$ cat src/rtl/hwpe_tcdm_wide_splitter.sv
// hwpe_tcdm_wide_splitter
// Splits one wide HWPE TCDM access into NrPorts narrow TCDM accesses, one per
// consecutive narrow word, and merges the narrow responses back into one wide
// response. Ports are granted independently and only one wide transaction is
// outstanding at a time.
//
// Narrow request/response records are carried as packed vectors, one slice per
// port (port k occupies [k*Width +: Width]). Field layout, MSB first:
//   request  : q_valid | addr[AddrWidth] | write | strb[NarrowBytes]
//              | data[NarrowDataWidth] | amo[4] | user[UserWidth]
//   response : q_ready | p_valid | p_data[NarrowDataWidth]
module hwpe_tcdm_wide_splitter #(
  parameter int unsigned WideDataWidth   = 256,
  parameter int unsigned NarrowDataWidth = 64,
  parameter int unsigned AddrWidth       = 32,
  parameter int unsigned UserWidth       = 1,
  localparam int unsigned NrPorts     = WideDataWidth / NarrowDataWidth,
  localparam int unsigned NarrowBytes = NarrowDataWidth / 8,
  localparam int unsigned ReqWidth    = 1 + AddrWidth + 1 + NarrowBytes + NarrowDataWidth + 4 + UserWidth,
  localparam int unsigned RspWidth    = 2 + NarrowDataWidth
) (
  input  logic                          clk_i,
  input  logic                          rst_ni,
  input  logic                          req_i,
  output logic                          gnt_o,
  input  logic [AddrWidth-1:0]          add_i,
  input  logic                          wen_i,
  input  logic [WideDataWidth/8-1:0]    be_i,
  input  logic [WideDataWidth-1:0]      data_i,
  output logic                          r_valid_o,
  output logic [WideDataWidth-1:0]      r_data_o,
  output logic [NrPorts*ReqWidth-1:0]   tcdm_req_o,
  input  logic [NrPorts*RspWidth-1:0]   tcdm_rsp_i
);

  localparam int unsigned WideOffBits = $clog2(WideDataWidth / 8);
  localparam int unsigned QReadyBit   = NarrowDataWidth + 1;
  localparam int unsigned PValidBit   = NarrowDataWidth;
  localparam logic [3:0]  AmoNone     = 4'h0;

  if ((WideDataWidth % NarrowDataWidth) != 0) begin : g_bad_width
    $error("WideDataWidth must be a multiple of NarrowDataWidth");
  end

  typedef enum logic [1:0] {IDLE, ISSUE, WAIT_RSP} state_e;

  state_e               state_q, state_d;
  logic [NrPorts-1:0]   gnt_mask_q, gnt_mask_d;
  logic [NrPorts-1:0]   rsp_mask_q, rsp_mask_d;
  logic [NrPorts-1:0]   skip_q, skip_d;
  logic [NrPorts-1:0]   skip, q_valid, q_ready, p_valid, hs;
  logic                 issue_en;
  logic [AddrWidth-1:0] wide_base;

  // Sub-word offset bits select nothing: the wide access is always word aligned.
  logic unused_offset;
  assign unused_offset = ^add_i[WideOffBits-1:0];
  assign wide_base     = {add_i[AddrWidth-1:WideOffBits], {WideOffBits{1'b0}}};

  for (genvar gi = 0; gi < NrPorts; gi++) begin : g_port
    localparam logic [AddrWidth-1:0] PortOff = AddrWidth'(gi * NarrowBytes);

    logic [NarrowDataWidth-1:0] p_data;
    logic [NarrowDataWidth-1:0] rdata_q;

    // A write with no enabled byte in this slice needs no narrow access at all.
    assign skip[gi]    = ~wen_i & ~(|be_i[gi*NarrowBytes +: NarrowBytes]);
    assign q_ready[gi] = tcdm_rsp_i[gi*RspWidth + QReadyBit];
    assign p_valid[gi] = tcdm_rsp_i[gi*RspWidth + PValidBit];
    assign p_data      = tcdm_rsp_i[gi*RspWidth +: NarrowDataWidth];

    assign tcdm_req_o[gi*ReqWidth +: ReqWidth] = {
      q_valid[gi],
      wide_base + PortOff,
      ~wen_i,
      be_i[gi*NarrowBytes +: NarrowBytes],
      data_i[gi*NarrowDataWidth +: NarrowDataWidth],
      AmoNone,
      {UserWidth{1'b0}}
    };

    // Hold early narrow responses until the slowest port has answered.
    always_ff @(posedge clk_i) begin
      if (p_valid[gi]) rdata_q <= p_data;
    end

    assign r_data_o[gi*NarrowDataWidth +: NarrowDataWidth] = p_valid[gi] ? p_data : rdata_q;
  end

  // State and bookkeeping masks.
  always_ff @(posedge clk_i or negedge rst_ni) begin
    if (!rst_ni) begin
      state_q    <= IDLE;
      gnt_mask_q <= '0;
      rsp_mask_q <= '0;
      skip_q     <= '0;
    end else begin
      state_q    <= state_d;
      gnt_mask_q <= gnt_mask_d;
      rsp_mask_q <= rsp_mask_d;
      skip_q     <= skip_d;
    end
  end

  // Next state and mask updates.
  always_comb begin
    state_d    = state_q;
    gnt_mask_d = gnt_o ? '0 : (gnt_mask_q | hs);
    rsp_mask_d = r_valid_o ? '0 : (rsp_mask_q | p_valid);
    skip_d     = gnt_o ? skip : skip_q;
    case (state_q)
      IDLE: begin
        if (gnt_o)      state_d = WAIT_RSP;
        else if (|hs)   state_d = ISSUE;
      end
      ISSUE: begin
        if (gnt_o)      state_d = WAIT_RSP;
      end
      WAIT_RSP: begin
        if (r_valid_o)  state_d = IDLE;
      end
      default:          state_d = IDLE;
    endcase
  end

  // Narrow request valids, wide grant and wide response valid.
  always_comb begin
    issue_en  = req_i & (state_q != WAIT_RSP);
    q_valid   = issue_en ? (~gnt_mask_q & ~skip) : '0;
    hs        = q_valid & q_ready;
    gnt_o     = issue_en & (&(gnt_mask_q | skip | hs));
    r_valid_o = (state_q == WAIT_RSP) & (&(rsp_mask_q | skip_q | p_valid));
  end

`ifndef SYNTHESIS
  logic [NrPorts-1:0] outstanding;
  assign outstanding = ~rsp_mask_q &
      (({NrPorts{state_q == ISSUE}} & gnt_mask_q) |
       ({NrPorts{state_q == WAIT_RSP}} & ~skip_q));

  a_no_stray_rsp : assert property (@(posedge clk_i) disable iff (!rst_ni)
    (p_valid & ~outstanding) == '0);

  a_req_stable : assert property (@(posedge clk_i) disable iff (!rst_ni)
    (state_q != ISSUE) || req_i);
`endif

endmodule

$ cat config.mk
export PLATFORM = ihp-sg13g2
export DESIGN_NAME = hwpe_tcdm_wide_splitter
export DESIGN_NICKNAME = d
export VERILOG_FILES = /design/src/rtl/hwpe_tcdm_wide_splitter.sv
export SDC_FILE = /design/constraint.sdc
export NUM_CORES = 1
export LEC_CHECK = 0
export ABC_AREA = 1
export BUFFER_PORTS_ARGS = -buffer_cell sg13g2_buf_2
export CAP_MARGIN = 10
export CORE_AREA = 20 20 420 423
export CTS_BUF_LIST = sg13g2_buf_4
export DETAILED_ROUTE_END_ITERATION = 8
export DIE_AREA = 0 0 440 443
export PLACE_DENSITY_LB_ADDON = 0.1
export SYNTH_ARGS = -nofsm -noshare
export SYNTH_HDL_FRONTEND = slang
export SYNTH_SLANG_ARGS = --single-unit
$ cat constraint.sdc
create_clock -name clk_i -period 2.2 [get_ports clk_i]
set_clock_uncertainty 0.05 [all_clocks]
set_input_delay 0 -clock clk_i [delete_from_list [all_inputs] [get_ports clk_i]]
set_output_delay 0 -clock clk_i [all_outputs]
set_load 0.02 [all_outputs]
After elaboration in Yosys (flattened, before gate mapping)
Cells that the tools add are included.

Bits in registers: 270. Bits in latches: 0. Memory bits (writable): 0. ROM bits: 0. Bits of input ports: 588. Output and inout bits: 702. Memories kept: 0.

$add $sub $neg: 3. Multiply operators: 0. Div/mod/pow operators: 0. Order comparisons: 0. Equality and inequality tests: 6. Shifts and indexed selects: 0. Mux-type cells: 12. Bitwise operators: 22. Reductions and logical operators: 9.

Operators by type and width (count): $mux 64 (4); $add 32x5->32 const B (2); $add 32x4->32 const B (1); $reduce_or 8->1 (4); $or 4x4->4 (6); $mux 4 (3); $and 4x4->4 (2); $mux 2 (4); $not 4->4 (2); $reduce_and 4->1 (2); $and 1x1->1 (7); $ne 2x2->1 const B (3); $pmux 2 s3 (1); $not 1->1 (5); $reduce_or 4->1 (1); $ne 3x3->1 const B (1); $reduce_and 3->1 (1); $eq 2x1->1 const B (1); $eq 2x2->1 const B (1); $logic_not 2->1 (1).

Longest topological paths before layout
Gate-level depths: netlist of the first run.

Depth after elaboration: 12. Mapped depth: 12.

Worst setup path before layout of the first run
No wires, ideal clock.

Path type: reg-to-reg. Start: register state_q[1]. End: register state_q[0]. Setup time: 0.120 ns. Data arrival time: 0.923 ns. Slack: 1.107 ns. Cell stages (with the launch flop): 11. Path buffers: 0. Cell sequence: dfrbpq_1 inv_8 nor2_2 nor2b_2 nand2_1 nor2_1 nand2_1 nor2b_1 nand2_1 nand2_1 nor2_1.

Word-level cells in the longest chain between the ends: 9.

RTL lines: from (decl) (RTL line 47) `state_e state_q, state_d;`; from (signal assigned) (RTL line 98) `state_q <= state_d;`; $ne 2x2->1 * (RTL line 128) `issue_en = req_i & (state_q != WAIT_RSP);`; $and 1x1->1 * (RTL line 128); $mux 4 * (RTL line 129) `q_valid = issue_en ? (~gnt_mask_q & ~skip) : '0;`; via tcdm_req_o[221] (RTL line 32) `output logic [NrPorts*ReqWidth-1:0] tcdm_req_o,`; $and 4x4->4 * (RTL line 130) `hs = q_valid & q_ready;`; $or 4x4->4 (RTL line 131) `gnt_o = issue_en & (&(gnt_mask_q | skip | hs));`; $reduce_and 4->1 (RTL line 131); $and 1x1->1 (RTL line 131); $ne 3x3->1 (no line) (tied with other cells); $reduce_and 3->1 (no line) or $pmux 2 s3 (tied branches).

Mark *: on every way through the listed nets, which the timed path passes. The rest lies on a longest branch. A chain may end at the register's enable or synchronous reset.

Worst setup path after layout of the first run
Start: input be_i[29]. End: register gnt_mask_q[3].

Word-level cells in the longest chain between the ends: 11.

RTL lines: from (decl) (RTL line 28) `input logic [WideDataWidth/8-1:0] be_i,`; $reduce_or 8->1 * (RTL line 67) `assign skip[gi] = ~wen_i & ~(|be_i[gi*NarrowBytes +: NarrowBytes]);`; $not 1->1 * (RTL line 67); $and 1x1->1 * (RTL line 67); $not 4->4 (RTL line 129); $and 4x4->4 (RTL line 129); $mux 4 (RTL line 129); $and 4x4->4 (RTL line 130); $or 4x4->4 (RTL line 131); $reduce_and 4->1 (RTL line 131); $and 1x1->1 (RTL line 131); $mux 4 * (RTL line 108) `gnt_mask_d = gnt_o ? '0 : (gnt_mask_q | hs);`; via gnt_mask_d[3] (RTL line 48) `logic [NrPorts-1:0] gnt_mask_q, gnt_mask_d;`; to (signal assigned) (RTL line 99) `gnt_mask_q <= gnt_mask_d;`; to (decl) (RTL line 48).

Marks and branches as above.

==> impl_metrics.json, run 1 <==
{
  "r2r_cells": 10,
  "final_cell_mix": "737 x dlygate4sd3_1, 599 x buf_2, 270 x dfrbpq_1, 260 x tiehi, 256 x mux2_1",
  "whs_path_depth": 0,
  "dp_hpwl_um": 97800,
  "htree_levels": 4,
  "worstHoldStart": "add_i[6]",
  "grt_usage": 0.0747,
  "clk_path_buf_depth": 3,
  "metal2_length_um": 57300,
  "route.metal4.wl_um": 8180,
  "synth-seq-area-share": 0.596,
  "grt_start_max_net_pins": 17,
  "grt_pass1_vias": 11400,
  "drt_first_iter_violations": 433,
  "holdWs_ps": -49.9,
  "vias_per_cell": 4.78,
  "cts_buffers": 78,
  "grt_antenna_before_repair": 12,
  "cp.required_ps": 2520,
  "die_w_um": 440,
  "cp_max_fo": 2,
  "pin_count": 1290,
  "dp_cells": 1567,
  "muxShareOfSynthArea": 0.209,
  "drv_cap": 0,
  "ys_warn_count": 1,
  "die_area_um2": 195000,
  "syn_area_um2": 22200,
  "slew_viol_final": 0,
  "utilization": 0.252,
  "rsz0062_at_grt": "no",
  "globalplace.congestion": 0.620,
  "n_tap_cell": 0,
  "ys_ff_latch": 270,
  "synth_flop_cell": "dfrbpq_1",
  "final_common_cell": "dlygate4sd3_1",
  "clkTransAtPathRegs_ps": 40,
  "hold_viol": 124,
  "slew-limit-headroom": 0.744,
  "rr_endpoint": "skip_q[3]",
  "die_y_um": 443,
  "ir_worst_vdd_v": 0.00318,
  "root_buffer": "buf_4",
  "period_share": 0.940,
  "violations": "hold timing, fanout limit",
  "fin_crit_ps": 2070,
  "wl_per_cell_um": 52.7,
  "final_nets": 2972,
  "core_um2": 159000,
  "finalSetupTns_ps": 0,
  "timing.fmax_mhz": 484,
  "finalSetupViolCount": 0,
  "cp-end-kind": "flop",
  "syn_avg_cell_area_um2": 20.1,
  "io_buffers": 597,
  "synth_compound_area_frac": 0.00319,
  "place_ws_ps": 906,
  "status": "complete, but fails checks",
  "drcViolationCount": 0,
  "r2r_start": "state_q[1]",
  "ant_nets": 0,
  "pwr_density_cell_nw_per_um2": 328,
  "startpoint_type": "input port",
  "crit_path_start": "be_i[29]",
  "synth_cell_types": 23,
  "drive_gt1_frac": 0.291,
  "worst_slew_pin_slew_ps": 643,
  "areaGrowthSynthToFinish_pct": 80.4,
  "cp.arrival_ps": 2390,
  "reg2reg_slack_ps": 300,
  "crit_type": "input port to flop",
  "layout_setup_ws_ps": 133,
  "yosys.area_share.simple": 0.0308,
  "grt_pass1_wl_um": 143000,
  "synth_comb_area_leader": "multiplexers",
  "rows": 105,
  "final_cell_count_no_fill": 2412,
  "leakage_nw": 7750,
  "post_cts_resized": 0,
  "first_pass_iters": 4,
  "cts_sinks": 270,
  "synth_xor_area_frac": 0,
  "fanout_violations": 1,
  "syn_inst": 1102,
  "vias": 11500,
  "hold-path-endpoint": "tcdm_req_o[195]",
  "wirelength_um": 127000,
  "metal3_wirelength_um": 56900,
  "clock_latency_ps": 490,
  "cts_tree": "done",
  "worst_hold_path_type": "input port to output pin",
  "overflow": 0,
  "initial_utilization": 0.140
}
power by group:
part | total [W] | internal (W) | switching [W]
clock network | 0.00291 | 0.00139 | 0.00152
registers | 0.00724 | 0.00714 | 0.000101
logic | 0.00299 | 0.00158 | 0.00140
registers in the layout (all words and copies together), names as in the netlist:
register        cells
gnt_mask_q          4
state_q             2
skip_q              4
rsp_mask_q          4
g_port.rdata_q    256
area by class of cell:
class                           instances  area (um^2)
Fill cell                           10900       119000
Timing Repair Buffer                 1378        17800
Sequential cell                       270        13200
Multi-Input combinational cell        344         5400
Tie cell                              296         2150
Clock buffer                           81         1180
Clock inverter                         24          147
Inverter                               16          111
Antenna cell                            3         16.3
routing by layer:
layer   GRT usage  share of wire
Metal5     0.0130          0.038
Metal4     0.0269          0.064
Metal3      0.122           0.45
Metal2      0.140           0.45
synthesized netlist by cell type (3+ instances only):
master / count / area [um^2]
dfrbpq_1: 270 / 13200
nor2_2: 5 / 54.4
nand2_1: 24 / 174
nor2b_1: 3 / 27.2
inv_1: 13 / 70.8
nor2_1: 27 / 196
nor2b_2: 3 / 38.1
a22oi_1: 3 / 32.5
mux2_1: 256 / 4640
nor3_1: 8 / 72.6
buf_1: 467 / 3390
nand3_1: 8 / 72.6
worst max-delay path by stage:
stage	endpoint	slack, ps
5_1_grt	gnt_mask_q[3]	110
6_report	gnt_mask_q[3]	130
3_3_place_gp	skip_q[0]	890
2_1_floorplan	state_q[0]	1110
3_5_place_dp	skip_q[1]	910
4_1_cts	gnt_o	400
cells by family after synthesis:
family                 Yosys count
AO/OA/AOI/OAI                    6
multiplexers                   256
AND/OR/NAND/NOR                 82
flip-flops                     270
buffers and inverters          486
other                            2
through the flow:
step	instance area, um^2	total power [W]
detailed placement	26600	0.00915
finish	40000	0.0131
CTS	33400	0.0126
global placement	26600	0.00916
global route	40000	0.0138
floorplan	24300	0.00861
timing repair:
action	CTS	global route
setup buffers	0	0
hold buffers	335	402
endpoints found under the hold margin	645	491
critical path, stage by stage:
cell,delay (ps)
dlygate4sd3_1,400
buf_2,100
nor3_1,90
dlygate4sd3_1,400
nand2_1,50
dlygate4sd3_1,380
inv_1,50
nor2_1,50
nand2_1,50
dlygate4sd3_1,370
a22oi_1,70
dlygate4sd3_1,400
(Power assumes the default switching activity.)
==> run 2, diff against run 1 <==
--- a/config.mk
+++ b/config.mk
@@ -5,13 +5,13 @@
 export SDC_FILE = /design/constraint.sdc
 export NUM_CORES = 1
 export LEC_CHECK = 0
-export ABC_AREA = 1
+export ABC_AREA = 0
 export BUFFER_PORTS_ARGS = -buffer_cell sg13g2_buf_2
 export CAP_MARGIN = 10
-export CORE_AREA = 20 20 420 423
+export CORE_AREA = 20 20 419 422
 export CTS_BUF_LIST = sg13g2_buf_4
 export DETAILED_ROUTE_END_ITERATION = 8
-export DIE_AREA = 0 0 440 443
+export DIE_AREA = 0 0 439 442
 export PLACE_DENSITY_LB_ADDON = 0.1
 export SYNTH_ARGS = -nofsm -noshare
 export SYNTH_HDL_FRONTEND = slang
==> impl_metrics.json, run 2 <==
{
  "reg2reg_slack_ps": 310,
  "htree_levels": 4,
  "ys_ff_latch": 270,
  "finalSetupViolCount": 0,
  "fin_area_um2": 39600,
  "place_ws_ps": 656,
  "slew-limit-headroom": 0.811,
  "pwr_density_cell_nw_per_um2": 326,
  "r2r_cells": 7,
  "final_cell_mix": "723 x dlygate4sd3_1, 599 x buf_2, 270 x dfrbpq_1, 261 x mux2_1, 260 x tiehi",
  "wl_per_cell_um": 46.6,
  "crit_path_start": "be_i[29]",
  "cts_setup_buffers": 0,
  "metal2_usage": 0.156,
  "largest_register": "g_port.rdata_q",
  "grt_pass1_vias": 10900,
  "hold-path-endpoint": "tcdm_req_o[196]",
  "n_antenna_cell": 0,
  "drv_cap": 0,
  "rows": 105,
  "die_y_um": 442,
  "clkTransAtPathRegs_ps": 40,
  "ys_warn_count": 1,
  "syn_avg_cell_area_um2": 20.6,
  "timing.fmax_mhz": 498,
  "globalplace.congestion": 0.635,
  "ir_worst_vdd_v": 0.00300,
  "power_w": 0.0129,
  "layout_setup_ws_ps": 191,
  "max_stage_delay_ps": 520,
  "busiest_layer": "Metal2",
  "root_buffer": "buf_4",
  "rsz0062_at_grt": "no",
  "finalSetupTns_ps": 0,
  "first_pass_iters": 4,
  "drt_first_iter_violations": 409,
  "clock_latency_ps": 500,
  "grt_usage": 0.0647,
  "grt_pass1_wl_um": 126000,
  "grt_use_metal4": 0.0104,
  "n_tap_cell": 0,
  "cts_sinks": 270,
  "yosys.cell_count.top_type": "buf_1",
  "whs_path_depth": 0,
  "vias": 11100,
  "cp-end-kind": "flop",
  "fin_crit_ps": 2010,
  "initial_utilization": 0.140,
  "grtUsagemetal3": 0.0972,
  "largest_reg_flops": 256,
  "clk_path_buf_depth": 3,
  "cp.arrival_ps": 2330,
  "synth_flop_cell": "dfrbpq_1",
  "grt_antenna_before_repair": 5,
  "hold_viol": 191,
  "rr_endpoint": "gnt_mask_q[0]",
  "syn_area_um2": 22100,
  "syn_inst": 1071,
  "vias_per_cell": 4.69,
  "cts_tree": "done",
  "leakage_nw": 7730,
  "worst_hold_path_type": "input port to output pin",
  "ant_nets": 0,
  "drcViolationCount": 0,
  "slew_viol_final": 0,
  "die_area_um2": 194000,
  "worst_slew_pin_slew_ps": 475,
  "overflow": 0,
  "crit_type": "input port to flop",
  "synth_area_leaders": "dfrbpq_1 60%, mux2_1 21%, buf_1 15%, nor3_1 0.62%, nor2_1 0.59%",
  "io_buffers": 597,
  "yosysTopAreaCellShare": 0.599,
  "r2r_start": "state_q[0]",
  "grt_start_max_net_pins": 17,
  "fanout_violations": 1,
  "dp_hpwl_um": 85100,
  "postPlaceCellArea_um2": 26500,
  "crit_top_cell": "dlygate4sd3_1",
  "synth-seq-area-share": 0.599,
  "cp.required_ps": 2520,
  "areaGrowthSynthToFinish_pct": 79.5,
  "status": "complete, but fails checks",
  "worstHoldStart": "add_i[7]",
  "violations": "hold timing, fanout limit",
  "cts_buffers": 75,
  "final_nets": 2924,
  "die_w_um": 439,
  "drive_gt1_frac": 0.292,
  "cp_max_fo": 3,
  "period_share": 0.913,
  "wirelength_um": 110000,
  "core_um2": 158000,
  "synth_top_area_cell": "dfrbpq_1",
  "startpoint_type": "input port",
  "crit_path_cell_trace": "dlygate4sd3_1, buf_2, dlygate4sd3_1, nor4_2, dlygate4sd3_1, nor4_1, dlygate4sd3_1, nor4_1, nor3_1",
  "synth_cell_types": 18,
  "holdWs_ps": -50.0,
  "pin_count": 1290,
  "final_common_cell": "dlygate4sd3_1",
  "yosys-top-cells-count": "471 x buf_1, 270 x dfrbpq_1, 261 x mux2_1, 18 x nor2_1, 15 x nor3_1",
  "crit_path_top_delay_cell": "dlygate4sd3_1"
}
==> run 2: cell count changes after synthesis, moves of 6 or more <==
cell / delta
nand2_1: -23
nor2_1: -9
inv_1: -6
nand3_1: -8
nor3_1: +7
==> run 2: logic make-up (layout without fill, tap and decap cells) <==
kind of cell           count (synthesis)  in the layout  share of synthesized area
buffers and inverters                479           1474                      0.158
other                                  2            296                   0.000658
AOI/OAI and AO/OA                      2              2                   0.000822
and+or+nand+nor                       57             57                     0.0270
DFF                                  270            270                      0.599
muxes                                261            261                      0.215
==> run 2: final cells by class <==
| class | count | area (um^2) |
|---|---|---|
| sequential | 270 | 13200 |
| clock buffer | 81 | 1180 |
| fill | 10900 | 119000 |
| timing repair buffer | 1366 | 17600 |
| inverter | 7 | 38.1 |
| multi-input combinational | 320 | 5350 |
| clock inverter | 20 | 116 |
| tie | 296 | 2150 |
==> run 2: per-stage QoR <==
| step | util | instances |
|---|---|---|
| 3_5_place_dp | 0.168 | 1536 |
| 3_3_place_gp | 0.168 | 1536 |
| 2_1_floorplan | - | 1365 |
| 4_1_cts | 0.210 | 1966 |
| 6_report | 0.251 | 2360 |
| 5_1_grt | 0.251 | 2360 |
==> run 2: metal layers <==
layer   vias up  share of wire  wire length, um
Metal3      142           0.44            47900
Metal4       10          0.029             3140
Metal5        -        0.00065               72
Metal1     5606              -                -
Metal2     5317           0.53            58800
==> run 2: power breakdown <==
group          total, W  switching [W]  internal [W]
Sequential      0.00725       0.000109       0.00714
Combinational   0.00282        0.00128       0.00154
Clock           0.00283        0.00145       0.00138
==> run 2: how the worst max path moves through the flow <==
stage | end | slack (ps) | cells after the start
CTS | r_valid_o | 450 | 4
detailed placement | skip_q[2] | 660 | 7
global placement | skip_q[3] | 640 | 7
finish | state_q[0] | 190 | 9
global route | state_q[0] | 140 | 9
floorplan | skip_q[1] | 1030 | 6
==> run 2: timing repair <==
item                                   CTS  global route
hold buffers                           329           394
endpoints found under the hold margin  647           513
resized for setup                        0             0
==> run 2: worst max-delay path: cells and delay by family <==
family	cells	cell delay (ps)
AND/OR/NAND/NOR	4	580
buffers and inverters	5	1740
==> run 3, diff against run 2 <==
--- a/config.mk
+++ b/config.mk
@@ -6,7 +6,7 @@
 export NUM_CORES = 1
 export LEC_CHECK = 0
 export ABC_AREA = 0
-export BUFFER_PORTS_ARGS = -buffer_cell sg13g2_buf_2
+export BUFFER_PORTS_ARGS = -buffer_cell sg13g2_buf_4
 export CAP_MARGIN = 10
 export CORE_AREA = 20 20 419 422
 export CTS_BUF_LIST = sg13g2_buf_4
==> impl_metrics.json, run 3 (same netlist as run 2, synthesis figures left out) <==
{
  "hold-path-endpoint": "tcdm_req_o[43]",
  "period_share": 0.868,
  "cp.arrival_ps": 2230,
  "rr_endpoint": "gnt_mask_q[3]",
  "place_ws_ps": 604,
  "dp_hpwl_um": 86600,
  "rows": 105,
  "die_area_um2": 194000,
  "crit_path_cell_trace": "dlygate4sd3_1, buf_4, nor4_2, dlygate4sd3_1, buf_1, nor4_1, dlygate4sd3_1, nor2_1, nor2_1, dlygate4sd3_1",
  "grt_usage": 0.0657,
  "areaGrowthSynthToFinish_pct": 94.2,
  "grt_pass1_vias": 11200,
  "grt_pass1_wl_um": 128000,
  "n_tap_cell": 0,
  "final_cell_count_no_fill": 2361,
  "whs_path_depth": 0,
  "globalplace.congestion": 0.636,
  "worst_slew_pin_slew_ps": 659,
  "overflow": 0,
  "crit_type": "input port to flop",
  "cts_buffers": 75,
  "path_buf_inv": 6,
  "cts_setup_buffers": 0,
  "reg2reg_slack_ps": 470,
  "utilization": 0.271,
  "vias": 11100,
  "pin_count": 1290,
  "crit_path_top_delay_cell": "dlygate4sd3_1",
  "layout_setup_ws_ps": 290,
  "startpoint_type": "input port",
  "htree_levels": 4,
  "core_um2": 158000,
  "fin_crit_ps": 1910,
  "wl_per_cell_um": 48.2,
  "cp.required_ps": 2520,
  "initial_utilization": 0.140,
  "crit_path_start": "be_i[29]",
  "fanout_violations": 1,
  "ir_worst_vdd_v": 0.00596,
  "timing.fmax_mhz": 523,
  "max_stage_delay_ps": 470,
  "vias_per_cell": 4.71,
  "grt_start_max_net_pins": 17,
  "die_w_um": 439,
  "holdWs_ps": -49.6,
  "crit_top_cell": "dlygate4sd3_1",
  "ant_nets": 0,
  "final_nets": 2923,
  "grt_antenna_before_repair": 2,
  "metal3_wirelength_um": 48900,
  "largest_reg_flops": 256,
  "hold_viol": 93,
  "drive_gt1_frac": 0.291,
  "drt_first_iter_violations": 432,
  "slew_viol_final": 0,
  "drcViolationCount": 0,
  "cts_tree": "done",
  "die_y_um": 442,
  "clk_path_buf_depth": 3,
  "final_cell_mix": "723 x dlygate4sd3_1, 678 x buf_4, 270 x dfrbpq_1, 261 x mux2_1, 260 x tiehi",
  "drv_cap": 0,
  "root_buffer": "buf_4",
  "r2r_cells": 7,
  "worstHoldStart": "data_i[38]",
  "cp_max_fo": 3,
  "n_antenna_cell": 0,
  "clkTransAtPathRegs_ps": 40,
  "clock_latency_ps": 480,
  "route.metal4.wl_um": 3920,
  "pwr_density_cell_nw_per_um2": 312,
  "io_buffers": 597,
  "worst_hold_path_type": "input port to output pin",
  "leakage_nw": 7650,
  "worst_path_dominant_cell_family": "buffers and inverters",
  "metal2_length_um": 60900,
  "final_common_cell": "dlygate4sd3_1",
  "first_pass_iters": 4,
  "r2r_start": "state_q[0]",
  "violations": "hold timing, fanout limit",
  "status": "complete, but fails checks",
  "cts_sinks": 270,
  "top_layer": "Metal5",
  "finalSetupViolCount": 0,
  "finalSetupTns_ps": 0,
  "slew-limit-headroom": 0.737,
  "dp_cells": 1535,
  "cp-end-kind": "flop",
  "largest_register": "g_port.rdata_q",
  "rsz0062_at_grt": "no",
  "wirelength_um": 114000
}
## run 3: how the worst max path moves through the flow
stage,end,slack [ps],cells after the start
floorplan,skip_q[1],1030,6
global placement,state_q[1],570,7
detailed placement,state_q[1],600,7
CTS,gnt_o,390,6
global route,gnt_mask_q[3],170,10
finish,gnt_mask_q[3],290,10
## run 3: final cells by class
cell class                 instances  area, um^2
fill                           10500      115000
timing repair buffer            1365       20800
sequential                       270       13200
multi-input combinational        320        5350
tie                              296        2150
clock buffer                      81        1180
clock inverter                    22         131
inverter                           7        38.1
## run 3: layer usage
layer / global-route usage / vias up
Metal4: 0.0105 / 8
Metal5: 0.00109 / -
Metal1: - / 5620
Metal2: 0.160 / 5319
Metal3: 0.0973 / 175
## run 3: through the flow
stage | area, um^2 | power, W
6_report | 42900 | 0.0134
5_1_grt | 42900 | 0.0140
4_1_cts | 36400 | 0.0129
3_5_place_dp | 29800 | 0.00949
3_3_place_gp | 29800 | 0.00950
2_1_floorplan | 24200 | 0.00857
## run 3: timing repair
| item | 4_1_cts | 5_1_grt |
|---|---|---|
| hold buffers | 329 | 394 |
| resized for setup | 0 | 0 |
| endpoints found under the hold margin | 647 | 518 |
## run 3: where the power goes
part / total [W] / internal (W) / switching (W)
Clock: 0.00286 / 0.00138 / 0.00147
Combinational: 0.00328 / 0.00188 / 0.00141
Sequential: 0.00725 / 0.00714 / 0.000109
Total: 0.0134 / 0.0104 / 0.00299
## run 3: worst register-to-register path: cells and delay by family (launching register included)
| family | cells | stage delay, ps |
|---|---|---|
| flops | 1 | 210 |
| simple gates | 5 | 560 |
| buf+inv | 2 | 810 |
